$ cat src/rtl/bp_resolve_queue.sv
// bp_resolve_queue
// -----------------------------------------------------------------------------
// Consumer end of the branch-prediction interface. IF pushes one prediction
// record per fetched instruction (PC, opcode, predicted direction, perceptron
// sum, predicted target). When the instruction reaches EX/MEM it resolves and
// pops the head record. The head is compared against the actual outcome, and
// the block produces a registered redirect (flush + refetch PC) and a
// registered training request for the perceptron predictor.
//
// Ports
//   clk, rst              clock, synchronous active-high reset
//   push, push_*          enqueue one prediction record
//   full, empty           queue occupancy (combinational from count)
//   res_valid, res_*      resolving instruction; pops the head when non-empty
//   redirect, redirect_pc one-cycle flush pulse and refetch PC (PC holds)
//   train_en, train_*     one-cycle train pulse, PC and outcome (values hold)
//   tag_err, ovf, unf     sticky error flags, cleared only by rst
//
// Optional feature (macro BP_RESOLVE_STATS_EN)
//   stat_branches         saturating count of op_br resolves
//   stat_mispredicts      saturating count of op_br/op_jal redirects
//
// Handshake: push is a fire-and-forget valid; there is no ready. A push is
// accepted when the queue has room (or a pop frees a slot in the same cycle)
// and the cycle is on the correct path. A rejected push because of a full
// queue sets ovf. res_valid pops only when the queue is non-empty; otherwise
// it sets unf and has no other effect.
// -----------------------------------------------------------------------------
module bp_resolve_queue #(
  parameter int w_bits = 8,
  parameter int depth  = 4,
  parameter int theta  = 37
) (
  input  logic              clk,
  input  logic              rst,
  input  logic              push,
  input  logic [31:0]       push_pc,
  input  logic [6:0]        push_opcode,
  input  logic              push_br_en,
  input  logic [w_bits-1:0] push_y_out,
  input  logic [31:0]       push_target,
  output logic              full,
  output logic              empty,
  input  logic              res_valid,
  input  logic [31:0]       res_pc,
  input  logic              res_br_en,
  input  logic [31:0]       res_alu_out,
  output logic              redirect,
  output logic [31:0]       redirect_pc,
  output logic              train_en,
  output logic [31:0]       train_pc,
  output logic              train_taken,
  output logic              tag_err,
  output logic              ovf,
  output logic              unf
`ifdef BP_RESOLVE_STATS_EN
  ,
  output logic [31:0]       stat_branches,
  output logic [31:0]       stat_mispredicts
`endif
);

  localparam int aw = $clog2(depth);
  localparam int cw = aw + 1;
  localparam logic [cw-1:0]     depth_c = cw'(depth);
  localparam logic [w_bits-1:0] theta_w = w_bits'(theta);
  localparam logic [6:0] op_br  = 7'b1100011;
  localparam logic [6:0] op_jal = 7'b1101111;

  typedef struct packed {
    logic [31:0]       pc;
    logic [6:0]        opcode;
    logic              br_en;
    logic [w_bits-1:0] y_out;
    logic [31:0]       target;
  } entry_t;

  // Storage is not reset: an entry is only ever read while count covers it.
  entry_t          ent_q [depth];
  entry_t          ent_d [depth];
  logic [aw-1:0]   wptr_q, wptr_d, rptr_q, rptr_d;
  logic [cw-1:0]   count_q, count_d;
  logic            redirect_q, redirect_d;
  logic [31:0]     redirect_pc_q, redirect_pc_d;
  logic            train_en_q, train_en_d;
  logic [31:0]     train_pc_q, train_pc_d;
  logic            train_taken_q, train_taken_d;
  logic            tag_err_q, tag_err_d;
  logic            ovf_q, ovf_d;
  logic            unf_q, unf_d;
`ifdef BP_RESOLVE_STATS_EN
  logic [31:0]     stat_br_q, stat_br_d, stat_mp_q, stat_mp_d;
`endif

  entry_t          head;
  logic            pop, push_ok, mispredict, do_train, y_small, flush;
  logic [w_bits-1:0] abs_y;
  logic [31:0]     target_calc;

  assign full  = (count_q == depth_c);
  assign empty = (count_q == '0);

  always_comb begin
    ent_d         = ent_q;
    wptr_d        = wptr_q;
    rptr_d        = rptr_q;
    count_d       = count_q;
    redirect_pc_d = redirect_pc_q;
    train_pc_d    = train_pc_q;
    train_taken_d = train_taken_q;
    tag_err_d     = tag_err_q;
    ovf_d         = ovf_q;
    unf_d         = unf_q;
    mispredict    = 1'b0;
    do_train      = 1'b0;
    target_calc   = 32'd0;

    head = ent_q[rptr_q];
    pop  = res_valid && !empty;

    // Two's-complement magnitude; the most-negative value stays negative
    // and is therefore treated as large (never "small").
    abs_y   = head.y_out[w_bits-1] ? (~head.y_out + w_bits'(1)) : head.y_out;
    y_small = !abs_y[w_bits-1] && (abs_y <= theta_w);

    if (head.opcode == op_br) begin
      mispredict  = (head.br_en != res_br_en) ||
                    (res_br_en && (head.target != res_alu_out));
      target_calc = res_br_en ? res_alu_out : (head.pc + 32'd4);
      do_train    = mispredict || y_small;
    end else if (head.opcode == op_jal) begin
      mispredict  = (head.target != res_alu_out);
      target_calc = res_alu_out;
    end

    flush      = pop && mispredict;
    redirect_d = flush;
    train_en_d = pop && do_train;
    if (flush)      redirect_pc_d = target_calc;
    if (train_en_d) begin
      train_pc_d    = head.pc;
      train_taken_d = res_br_en;
    end

    // The cycle after a redirect still fetches wrong-path instructions.
    push_ok = push && !redirect_q && (!full || pop);

    if (flush) begin
      // Everything younger than the mispredicted head is wrong-path.
      wptr_d  = '0;
      rptr_d  = '0;
      count_d = '0;
    end else begin
      if (push_ok) begin
        ent_d[wptr_q] = '{pc: push_pc, opcode: push_opcode, br_en: push_br_en,
                          y_out: push_y_out, target: push_target};
        wptr_d = wptr_q + aw'(1);
      end
      if (pop) rptr_d = rptr_q + aw'(1);
      count_d = count_q + cw'(push_ok) - cw'(pop);
    end

    if (pop && (res_pc != head.pc))            tag_err_d = 1'b1;
    if (push && full && !pop && !redirect_q)   ovf_d     = 1'b1;
    if (res_valid && empty)                    unf_d     = 1'b1;

`ifdef BP_RESOLVE_STATS_EN
    stat_br_d = stat_br_q;
    stat_mp_d = stat_mp_q;
    if (pop && (head.opcode == op_br) && (stat_br_q != 32'hFFFF_FFFF))
      stat_br_d = stat_br_q + 32'd1;
    if (flush && (stat_mp_q != 32'hFFFF_FFFF))
      stat_mp_d = stat_mp_q + 32'd1;
`endif
  end

  always_ff @(posedge clk) begin
    ent_q <= ent_d;
    if (rst) begin
      wptr_q        <= '0;
      rptr_q        <= '0;
      count_q       <= '0;
      redirect_q    <= 1'b0;
      redirect_pc_q <= 32'd0;
      train_en_q    <= 1'b0;
      train_pc_q    <= 32'd0;
      train_taken_q <= 1'b0;
      tag_err_q     <= 1'b0;
      ovf_q         <= 1'b0;
      unf_q         <= 1'b0;
`ifdef BP_RESOLVE_STATS_EN
      stat_br_q     <= 32'd0;
      stat_mp_q     <= 32'd0;
`endif
    end else begin
      wptr_q        <= wptr_d;
      rptr_q        <= rptr_d;
      count_q       <= count_d;
      redirect_q    <= redirect_d;
      redirect_pc_q <= redirect_pc_d;
      train_en_q    <= train_en_d;
      train_pc_q    <= train_pc_d;
      train_taken_q <= train_taken_d;
      tag_err_q     <= tag_err_d;
      ovf_q         <= ovf_d;
      unf_q         <= unf_d;
`ifdef BP_RESOLVE_STATS_EN
      stat_br_q     <= stat_br_d;
      stat_mp_q     <= stat_mp_d;
`endif
    end
  end

  assign redirect    = redirect_q;
  assign redirect_pc = redirect_pc_q;
  assign train_en    = train_en_q;
  assign train_pc    = train_pc_q;
  assign train_taken = train_taken_q;
  assign tag_err     = tag_err_q;
  assign ovf         = ovf_q;
  assign unf         = unf_q;
`ifdef BP_RESOLVE_STATS_EN
  assign stat_branches    = stat_br_q;
  assign stat_mispredicts = stat_mp_q;
`endif

endmodule

$ cat config.mk
export PLATFORM = asap7
export DESIGN_NAME = bp_resolve_queue
export DESIGN_NICKNAME = d
export VERILOG_FILES = /design/src/rtl/bp_resolve_queue.sv
export SDC_FILE = /design/constraint.sdc
export NUM_CORES = 1
export LEC_CHECK = 0
export ABC_AREA = 1
export BUFFER_PORTS_ARGS = -buffer_cell BUFx2_ASAP7_75t_R
export CAP_MARGIN = 20
export CORE_MARGIN = 1
export CORE_UTILIZATION = 55
export CORNER = TC
export DETAILED_ROUTE_END_ITERATION = 12
export PLACE_DENSITY = 0.76
export SLEW_MARGIN = 25
export SYNTH_ARGS = -nofsm -noshare
export SYNTH_HDL_FRONTEND = slang
export SYNTH_SLANG_ARGS = --single-unit
$ cat constraint.sdc
# times in ps, capacitances in fF
create_clock -name clk -period 1150 [get_ports clk]
set_clock_uncertainty 15 [all_clocks]
set_input_delay 57.5 -clock clk [delete_from_list [all_inputs] [get_ports clk]]
set_output_delay 57.5 -clock clk [all_outputs]
set_load 0.5 [all_outputs]
### Word-level counts from Yosys, hierarchy flattened

Cells that the tools add are included.

* bits in registers: 397
* output and inout bits: 72
* bits of input ports: 149
* word-level logic and storage cells: 88

* $add $sub $neg: 6
* reductions and logical operators: 24
* bitwise gates (word level): 4
* eq/ne operators: 6
* magnitude comparators: 4
* muxes and demuxes: 13

Operators by type and width (count)
* $bwmux W320: 1
* $mux W80: 3
* $bmux W80 S2: 1
* $demux W80 S2: 1
* $mux W32: 3
* $ne A32 B32 Y1: 2
* $add A32 B3 Y32 const B: 1
* $eq A7 B7 Y1 const B: 2
* $logic_and A1 B1 Y1: 13
* $add A8 B1 Y8 const B: 1
* $le A8 B6 Y1 const B: 1
* $mux W8: 1
* $not A8 Y8: 1
* $ge A3 B3 Y1 const B: 2
* $not A2 Y3: 2
* $logic_not A1 Y1: 5
* $add A2 B1 Y2 const B: 2
* $add A3 B1 Y3: 1
* $eq A3 B3 Y1 const B: 1
* $logic_not A3 Y1: 1
* $logic_or A1 B1 Y1: 3
* $lt A3 B1 Y1 const B: 1
* $mux W1: 3
* $sub A3 B1 Y3: 1
* 4 further kinds: 4

### Depth between registers and ports, before layout

Gate-level depths: netlist of the first run.

* word-level depth: 12
* mapped depth: 20
* mapped depth without buffers: 17

### Worst setup path before layout of the first run

No wires, ideal clock.

* path kind: flip-flop to flip-flop
* from: reg rptr_q[0]
* to: reg redirect_pc_q[15], in the netlist redirect_pc[15]
* cell stages (with the launch flop): 18
* arrival: 437.8 ps
* clock period less this slack: 472.6 ps
* path buffers: 5
* setup slack: 677.4 ps
* data required time: 1115.2 ps
* path through: DFFHQNx1 > BUFx6f > INVx4 > BUFx6f > BUFx4f > AND3x1 > NOR2x1 > AOI22x1 > AND3x1 > AND2x2 > NAND2x1 > NOR2x1 > INVx1 > NAND2x2 > BUFx3 > NAND2x2 > BUFx6f > OAI22x1

* longest elaborated chain between the ends: 9
* elaborated cells on any way between the ends: 17

RTL lines
* start: declaration: RTL line 81 `logic [aw-1:0] wptr_q, wptr_d, rptr_q, rptr_d;`
* start signal: assignment: RTL line 197 `rptr_q <= rptr_d;`
* $not A2 Y3 (not written as such) (*): RTL line 118 `head = ent_q[rptr_q];`
* $bmux W80 S2 (*): RTL line 118
* $mux W80 (not written as such) (*) (2 in a row): RTL line 118
* parallel branches: the longest is 5 deep, another holds $add A32 B3 Y32
* end signal: assignment: RTL line 200 `redirect_pc_q <= redirect_pc_d;`
* end: declaration: RTL line 84 `logic [31:0] redirect_pc_q, redirect_pc_d;`

Mark *: on every way between the ends. The select of a mux whose other input is x is not followed.
A chain may end at the register's enable or synchronous reset.

### Worst setup path in the final report of the first run

* from: reg rptr_q[0]
* to: reg redirect_pc_q[20], in the netlist redirect_pc[20]

The elaborated chain is that of the path after synthesis.

==> out/results.tsv, run 1 <==
metric	value	unit
outcome	finished clean	
drc_errors	0	
std_cell_rows	98	
powerDensity	5110	nW/um^2
io_pins	221	
cp.arrival	923	ps
place.gp.congestion	0.591	
reg2reg_slack	286	ps
wire_per_inst	2.37	um
cts_max_level	1	
min_delay_path_depth	4	
cts_resized	0	
ant_nets	0	
synth_cells	3313	
first_iter_violations	453	
clk_latency	101	ps
start_kind	flip-flop	
hold_path_startpoint	res_alu_out[8]	
fin_tns_setup	0	ps
ys_ff_latch	397	
drive_above_1_share	0.184	
routed_wl	9.12	mm
cts_sinks	397	
netlist_area	394	um^2
synth_fa_ha_area_frac	0.000519	
rsz0062_at_grt	false	
fmax	1.16	GHz
ys_types	36	
criticalPathCategory	reg2reg	
relSlewSlack	0.0630	
fp.dieH	28.8	um
synth_seq_area_share	0.294	
grt_max_degree	133	
overflow	0	
start_util	0.558	
r2r-end	redirect_pc[20]	
whs	6.15	ps
fin_crit_sh	0.751	
hpwl	5.95	mm
period_minus_slack	864	ps
vias_per_cell	7.35	
design_area	434	um^2
cts_buffers	23	
worst-r2r-cell-count	18	
crit_path_end_kind	flip-flop	
dpl_cell_area	402	um^2
hold_violations	0	
diodes	0	
io_buffers	220	
grt_first_pass_wirelength	13.7	mm
critical_path_required	1209	ps
synth-simple-area-share	0.345	
core-area	706	um^2
synth_compound_area_frac	0.236	
r2r_start	rptr_q[0]	
yosysWarnings	1	
min_to	redirect_pc[8]	
p_leak	348	nW
grt_pass1_vias	24800	
min_path_type	in2reg	
postSynthAreaPerCell	0.119	um^2
synth-xor-area-share	0.0212	
drt_pass1_iterations	4	
clk_path_buf_depth	3	
clk_pin_slew	21	ps
max-cap-violations	0	
synth_comb_area_leader	simple AND/OR/NAND/NOR gates	
die-area	827	um^2
cp_max_fo	75	
final_nets	3735	
maxSlewViolCount	0	
track_usage	0.130	
die_w	28.8	um
vdd_ir_drop_max	0.00249	V
worstMarginPinSlew	300	ps
vias	28300	
syn-num-nets	3463	
area_delta_synth_final	10.1	%
cts_tree	built	
cts_root_buf	BUFx8	
setup_viol	0	
cells in the mapped netlist:
master	instances	area, um^2
OAI22x1	56	8.16
NOR2x1	327	28.6
BUFx2	129	9.40
OAI21x1	511	59.6
AOI21x1	84	9.80
NAND3x1	247	39.6
AO21x1	113	9.89
BUFx5	2	0.233
OR3x1	8	0.700
NOR2x2	1	0.146
AND3x1	16	1.40
OR4x1	9	0.919
NOR3x1	2	0.321
NAND3x2	1	0.292
XNOR2x2	17	2.73
OA22x2	6	0.875
DFFHQNx1	397	116
INVx4	2	0.175
AOI22x1	8	1.17
BUFx4f	18	2.10
BUFx12f	2	0.525
AND2x2	57	4.99
BUFx3	61	5.34
INVx2	2	0.117
NAND2x1	660	57.7
OA21x2	19	1.94
OR2x2	4	0.350
AO32x1	2	0.233
INVx1	494	21.6
FAx1	1	0.204
AOI211x1	3	0.525
AND4x1	4	0.408
XOR2x2	35	5.61
NAND2x2	2	0.292
AO22x1	5	0.656
BUFx6f	8	1.17
metrics by stage:
step                 util  total power [W]  setup slack (ps)  std cells
global route        0.614          0.00228               274       3848
CTS                 0.604          0.00219               242       3830
finish              0.614          0.00221               286       3848
global placement    0.569          0.00187               245       3586
floorplan               -          0.00177               677       3313
detailed placement  0.570          0.00188               252       3588
sequential cells by signal, summed over array words and instances, names as in the netlist:
register and count:
wptr_q 2, redirect_pc 32, count_q 3, ent_q 320
redirect 1, train_en 1, rptr_q 2, train_pc 32
unf 1, train_taken 1, ovf 1, tag_err 1
power breakdown:
group | switching, W | internal, W | leakage, nW
Combinational | 0.000692 | 0.000420 | 244
Sequential | 0.0000911 | 0.000702 | 90.3
Clock | 0.000161 | 0.000147 | 13.7
Total | 0.000945 | 0.00127 | 348
critical path, stage by stage, from the launching register on:
cell and delay [ps]:
DFFHQNx3 140, BUFx10 65, BUFx24 69, NAND2x1 40, INVx1 16, NOR2x1 13
OAI21x1 12, NAND2x1 22, INVx1 14, NAND2x1 13, NOR2x1 16, NAND2x1 15
NOR2x1 13, NAND2x1 16, OAI21x1 46, NAND2x2 68, BUFx6f 62, NAND2x2 69
OAI22x1 23
logic make-up after synthesis:
family / after synthesis
AND/OR/NAND/NOR: 1338
adder cells (fa/ha/maj): 1
AO/OA/AOI/OAI: 807
buffers and inverters: 718
flip-flops: 397
XOR/XNOR: 52
cell usage in the layout (no fill, tap or decap), drive strengths merged:
cell type and instances:
OR3 8, AND2 57, CKINVDC 3, XNOR2 17, OR2 4, AO21 113
AO32 2, AND4 4, AND3 16, OA22 6, NOR2 328, NAND3 248
OR4 9, NAND2 662, XOR2 35, NOR3 2, BUF 494, AOI211 3
OA21 19, AOI21 84, AO22 5, DFFHQN 397, AOI22 8, OAI21 511
OAI22 56, FA 1, INV 510
final cells by class:
cell class,count,area [um^2]
Clock buffer,27,7.58
Clock inverter,15,2.13
Fill cell,3817,272
Inverter,498,22.1
Multi-Input combinational cell,2198,237
Sequential cell,397,116
Tap cell,246,7.17
Timing Repair Buffer,467,41.5
routing by layer:
| metal | global-route usage | wire length, um | vias to the layer above |
|---|---|---|---|
| M2 | 0.316 | 3450 | 15400 |
| M4 | 0.0238 | 966 | 223 |
| M1 | - | - | 11000 |
| M7 | 0 | 0 | - |
| M6 | 0 | 0 | 0 |
| M3 | 0.266 | 4470 | 1693 |
| M5 | 0.0220 | 241 | 0 |
what timing repair did:
| item | 4_1_cts | 5_1_grt |
|---|---|---|
| setup buffers | 0 | 0 |
| hold endpoints to repair | 344 | 0 |
| hold buffers | 200 | 0 |
worst max-delay path by stage:
stage / start / to / slack [ps] / cells past startpoint
global placement: rptr_q[0] / redirect_pc[8] / 245 / 16
finish: rptr_q[0] / redirect_pc[20] / 286 / 18
CTS: rptr_q[0] / redirect_pc[8] / 242 / 16
detailed placement: rptr_q[0] / redirect_pc[8] / 252 / 16
floorplan: rptr_q[0] / redirect_pc[15] / 677 / 17
global route: rptr_q[0] / redirect_pc[0] / 274 / 18
No activity file was read; power rests on OpenSTA's default activity.
==> run 2: changes to the inputs <==
Settings changed: ABC_AREA 1 to 0, CORE_UTILIZATION 55 to 54, PLACE_DENSITY 0.76 to 0.78.
Clock period 1150 ps to 760 ps, I/O delays scaled along.
==> out/results.tsv, run 2 <==
metric	value	unit	change
first_iter_violations	684		+51%
nFillCells	2732		-28%
netlist_area	300	um^2	-24%
cts_hold_buf	377		+89%
crit_chain	BUFx6f -> BUFx24 -> AND2x2 -> AO21x1 -> AO32x1 -> OR4x1 -> OR4x1 -> OR4x1 -> OR4x1 -> AO21x2 -> BUFx10 -> NAND2x1 -> OA21x2 -> BUFx2		
grt_first_pass_wirelength	11.1	mm	-19%
hpwl	4.90	mm	-18%
start_util	0.549		-0.00819
seqCellArea	116	um^2	about the same
overflow	0		unchanged
drive_above_1_share	0.434		+0.251
fin_tns_setup	0	ps	unchanged
grt_max_degree	117		-12%
hold_violations	0		unchanged
crit_path_frequent_cell	OR4x1		
p_leak	313	nW	-9.9%
fmax	1.37	GHz	+18%
whs	4.79	ps	-1.36 ps
regMostFlops	ent_q		
dp_slack	108	ps	-144 ps
max-cap-violations	0		unchanged
cts_root_buf	BUFx8		
final_common_cell	BUFx2		
fin_crit_sh	0.959		+0.208
drc_errors	0		unchanged
grt_pass1_vias	21100		-15%
clk_path_buf_depth	3		unchanged
finalCoreUtilization	0.638		+0.0242
criticalPathCategory	reg2reg		
wl_m3	3.52	mm	-21%
io_buffers	220		unchanged
layout_common_cells	BUFx2 (600), DFFHQNx1 (394), INVx1 (306)		
cts_buffers	22		-4.3%
synthTopCellsByCount	DFFHQNx1 (397), INVx1 (309), NAND2x1 (261)		
async_reset_ff_frac	0		unchanged
std_cell_rows	86		-12%
crit_path_end_kind	flip-flop		
vias_per_cell	7.64		+4.0%
powerDensity	9120	nW/um^2	+79%
synth-xor-area-share	0.0508		+0.0297
ys.flop_type	DFFHQNx1		
cts_resized	0		unchanged
setup_viol	0		unchanged
ys_ff_latch	397		unchanged
m2Wirelength	2.69	mm	-22%
track_usage	0.133		+0.00323
m4WireLength	1.04	mm	+7.3%
fp.dieH	25.6	um	-11%
clk_latency	95	ps	-6 ps
postSynthAreaPerCell	0.124	um^2	+4.3%
core-area	545	um^2	-23%
cts_setup_buffers	0		unchanged
clk_pin_slew	18	ps	-3 ps
die-area	653	um^2	-21%
min_path_type	in2reg		
synth_top_area_frac	0.386		+0.0922
vias	23500		-17%
synth_comb_area_leader	compound AO/OA/AOI/OAI gates		
area_delta_synth_final	16.2	%	
ant_nets	0		unchanged
multi_input_area	155	um^2	-34%
place.gp.congestion	0.609		+3.1%
synth_largest_area_cell	DFFHQNx1		
period_minus_slack	729	ps	-135 ps
worstMarginPinSlew	236	ps	-63.9 ps
rsz0062_at_grt	false		
start_kind	flip-flop		
die_w	25.6	um	-11%
syn-num-nets	2568		-26%
outcome	finished clean		
vdd_ir_drop_max	0.00342	V	+37%
synth_fa_ha_area_frac	0.000681		+0.000163
cp_slowest_cell	DFFHQNx3		
synth.area.top_cells	DFFHQNx1 (39%), NAND2x1 (7.6%), AO21x1 (7.1%)		
synth-simple-area-share	0.215		-0.130
synth_cells	2418		-27%
wire_per_inst	2.41	um	+1.8%
cts_max_level	1		unchanged
drt_pass1_iterations	4		unchanged
cts_tree	built		
largest_reg_flops	320		unchanged
io_pins	221		unchanged
synth_compound_area_frac	0.252		+0.0160
diodes	0		unchanged
ys_types	41		+14%
cp.arrival	792	ps	-131 ps
cp_max_fo	65		-13%
relSlewSlack	0.263		+0.200
routed_wl	7.43	mm	-19%
cts_sinks	397		unchanged
yosysMostFrequentCell	DFFHQNx1		
max_stage_delay	79	ps	-61 ps
synth_seq_area_share	0.386		+0.0922
finalWorstSetupSlack	30.9	ps	-255 ps
yosysWarnings	1		unchanged
final_nets	3038		-19%
maxSlewViolCount	0		unchanged
critical_path_required	823	ps	-387 ps
## run 2: changes by cell type after synthesis, sizes merged, moves of 155 or more
cell	change
NOR2	-279
NAND3	-224
AO21	+230
OAI21	-505
INV	-188
NAND2	-401
AND3	+182
OA21	+155
## run 2: logic make-up after synthesis
family                     after synthesis
AOI/OAI and AO/OA                      730
xor gates and xnor gates                95
adders and majority gates                1
buffers and inverters                  495
DFF                                    397
and+or+nand+nor                        700
## run 2: layout make-up
class / count / area share
Clock buffer: 31 / 0.0260
Timing Repair Buffer: 631 / 0.138
Sequential cell: 397 / 0.333
Multi-Input combinational cell: 1526 / 0.446
Clock inverter: 9 / 0.00377
Inverter: 310 / 0.0392
Tap cell: 172 / 0.0144
## run 2: final timing paths
path | start | depth (start not counted) | slack [ps] | endpoint
worst min register to register | ent_q[279] | 2 | 50 | ent_q[279]
worst max-delay path | rptr_q[0] | 14 | 31 | ent_q[47]
worst max register to register | rptr_q[0] | 14 | 31 | ent_q[47]
worst min-delay path | res_alu_out[30] | 4 | 5 | redirect_pc[30]
## run 2: critical path: cells and delay by family (launching register included)
family          cells  cell delay [ps]
simple gates        6              241
buf+inv             4              152
compound gates      4              142
flops               1               79
## run 2: metrics by stage
stage	cell area [um^2]	power, W	instances
after floorplan	300	0.00243	2418
after global placement	310	0.00258	2657
after detailed placement	310	0.00260	2657
after CTS	348	0.00315	3074
after global routing	348	0.00326	3076
final	348	0.00318	3076
## run 2: metal layers
| layer | share of wire | up-vias | track usage |
|---|---|---|---|
| M3 | 0.47 | 1746 | 0.272 |
| M1 | - | 9029 | - |
| M2 | 0.36 | 12600 | 0.321 |
| M5 | 0.024 | 0 | 0.0214 |
| M4 | 0.14 | 159 | 0.0298 |
| M7 | 0 | - | 0 |
| M6 | 0 | 0 | 0 |
## run 2: power breakdown
| group | switching [W] | internal, W | total (W) |
|---|---|---|---|
| registers | 0.000142 | 0.00103 | 0.00117 |
| clock network | 0.000228 | 0.000261 | 0.000488 |
| logic | 0.000710 | 0.000810 | 0.00152 |
==> run 3: changes to the inputs <==
Settings changed: CORE_UTILIZATION 54 to 50, PLACE_DENSITY 0.78 to 0.74, SLEW_MARGIN 25 to 0.
==> out/results.tsv, run 3 (same netlist as run 2, synthesis figures left out) <==
metric	value	unit	change
regMostFlops	ent_q		
final_common_cell	BUFx2		
wire_per_inst	2.39	um	-0.79%
relSlewSlack	0.270		+0.00720
nFillCells	3013		+10%
drive_above_1_share	0.435		+0.00117
cp.arrival	808	ps	+16 ps
cts_buffers	23		+4.5%
setup_viol	0		unchanged
area_delta_synth_final	16.0	%	
hold_violations	0		unchanged
first_iter_violations	667		-2.5%
start_kind	flip-flop		
worstMarginPinSlew	234	ps	-2.30 ps
whs	3.09	ps	-1.70 ps
criticalPathCategory	reg2reg		
vdd_ir_drop_max	0.00293	V	-14%
layout_common_cells	BUFx2 (607), DFFHQNx1 (394), INVx1 (306)		
maxSlewViolCount	0		unchanged
drt_pass1_iterations	6		+2
rsz0062_at_grt	false		
overflow	0		unchanged
grt_pass1_vias	21400		+1.5%
cts_root_buf	BUFx8		
clk_path_buf_depth	3		unchanged
cts_tree	built		
min_path_type	in2reg		
hpwl	4.90	mm	about the same
fin_crit_sh	0.977		+0.0176
final_nets	3045		+0.23%
ant_nets	0		unchanged
outcome	finished clean		
fp.dieH	26.5	um	+3.6%
fmax	1.35	GHz	-1.8%
period_minus_slack	743	ps	+13.4 ps
die-area	701	um^2	+7.4%
crit_path_end_kind	flip-flop		
cp_max_fo	98		+51%
p_leak	312	nW	-0.36%
diodes	0		unchanged
drc_errors	0		unchanged
max-cap-violations	0		unchanged
grt_first_pass_wirelength	11.3	mm	+1.4%
fin_tns_setup	0	ps	unchanged
io_pins	221		unchanged
io_buffers	220		unchanged
cts_max_level	1		unchanged
largest_reg_flops	320		unchanged
core-area	593	um^2	+8.7%
clk_pin_slew	19	ps	+2 ps
vias	23400		-0.43%
start_util	0.505		-0.0442
grt_max_degree	162		+38%
clk_latency	98	ps	+3 ps
std_cell_rows	90		+4.7%
critical_path_required	825	ps	+3 ps
track_usage	0.123		-0.00929
place.gp.congestion	0.599		-1.6%
routed_wl	7.40	mm	-0.34%
powerDensity	9060	nW/um^2	-0.63%
cts_sinks	397		unchanged
die_w	26.5	um	+3.6%
cts_setup_buffers	0		unchanged
vias_per_cell	7.58		-0.88%
run 3: cell types whose count changed in the layout (fill, tap and decap cells not counted), moves of 2 or more:
cell,change
INVx3,-3
CKINVDCx6p67,-2
INVx8,+2
BUFx3,+3
BUFx24,-3
BUFx2,+7
run 3: metal layers:
metal  wire length [um]  up-vias  GRT usage
M2                 2790    12600      0.305
M4                  931      170     0.0252
M5                  192        3     0.0222
M1                    -     9042          -
M6                    0        3          0
M3                 3470     1576      0.247
M7                    9        -    0.00143
run 3: final timing paths:
check / cells past startpoint / startpoint / slack [ps] / endpoint
hold reg to reg: 2 / ent_q[47] / 50 / ent_q[47]
setup reg to reg: 14 / rptr_q[0] / 17 / ent_q[57]
hold / removal: 5 / push_opcode[2] / 3 / ent_q[43]
setup / recovery: 14 / rptr_q[0] / 17 / ent_q[57]
run 3: per-stage QoR:
step | setup WS, ps | area, um^2 | std cells | total power [W] | utilization
global route | 12.1 | 348 | 3090 | 0.00324 | 0.586
finish | 17.5 | 348 | 3090 | 0.00315 | 0.586
global placement | 105 | 310 | 2666 | 0.00258 | 0.522
detailed placement | 104 | 310 | 2666 | 0.00260 | 0.522
CTS | 99.1 | 347 | 3087 | 0.00313 | 0.585
floorplan | 244 | 300 | 2418 | 0.00243 | -
run 3: repair_timing:
item | 4_1_cts | 5_1_grt
hold endpoints to repair | 357 | 2
resized for setup | 0 | 0
hold buffers | 381 | 2
run 3: cell type report:
| cell class | instances | area, um^2 | share of cell area |
|---|---|---|---|
| timing repair buffer | 637 | 48.0 | 0.138 |
| sequential | 397 | 116 | 0.333 |
| inverter | 310 | 13.6 | 0.0393 |
| multi-input combinational | 1526 | 155 | 0.447 |
| tap | 180 | 5.25 | 0.0151 |
| clock inverter | 5 | 0.583 | 0.00168 |
| clock buffer | 35 | 8.84 | 0.0254 |
run 3: power by group:
group          leakage (nW)  internal (W)  total, W  switching [W]
Sequential             89.8       0.00103   0.00117       0.000141
Clock                  14.3      0.000246  0.000470       0.000224
Combinational           208      0.000806   0.00151       0.000706
run 3: critical path, stage by stage, from the launching register on:
cell,delay (ps)
DFFHQNx3,81
BUFx10,41
BUFx24,57
AND2x2,45
AO21x1,31
XNOR2x2,30
OR3x1,33
AO221x1,34
OR4x1,38
OR4x1,56
AO21x2,75
BUFx6f,51
NAND2x1,20
OA21x2,23
BUFx2,17
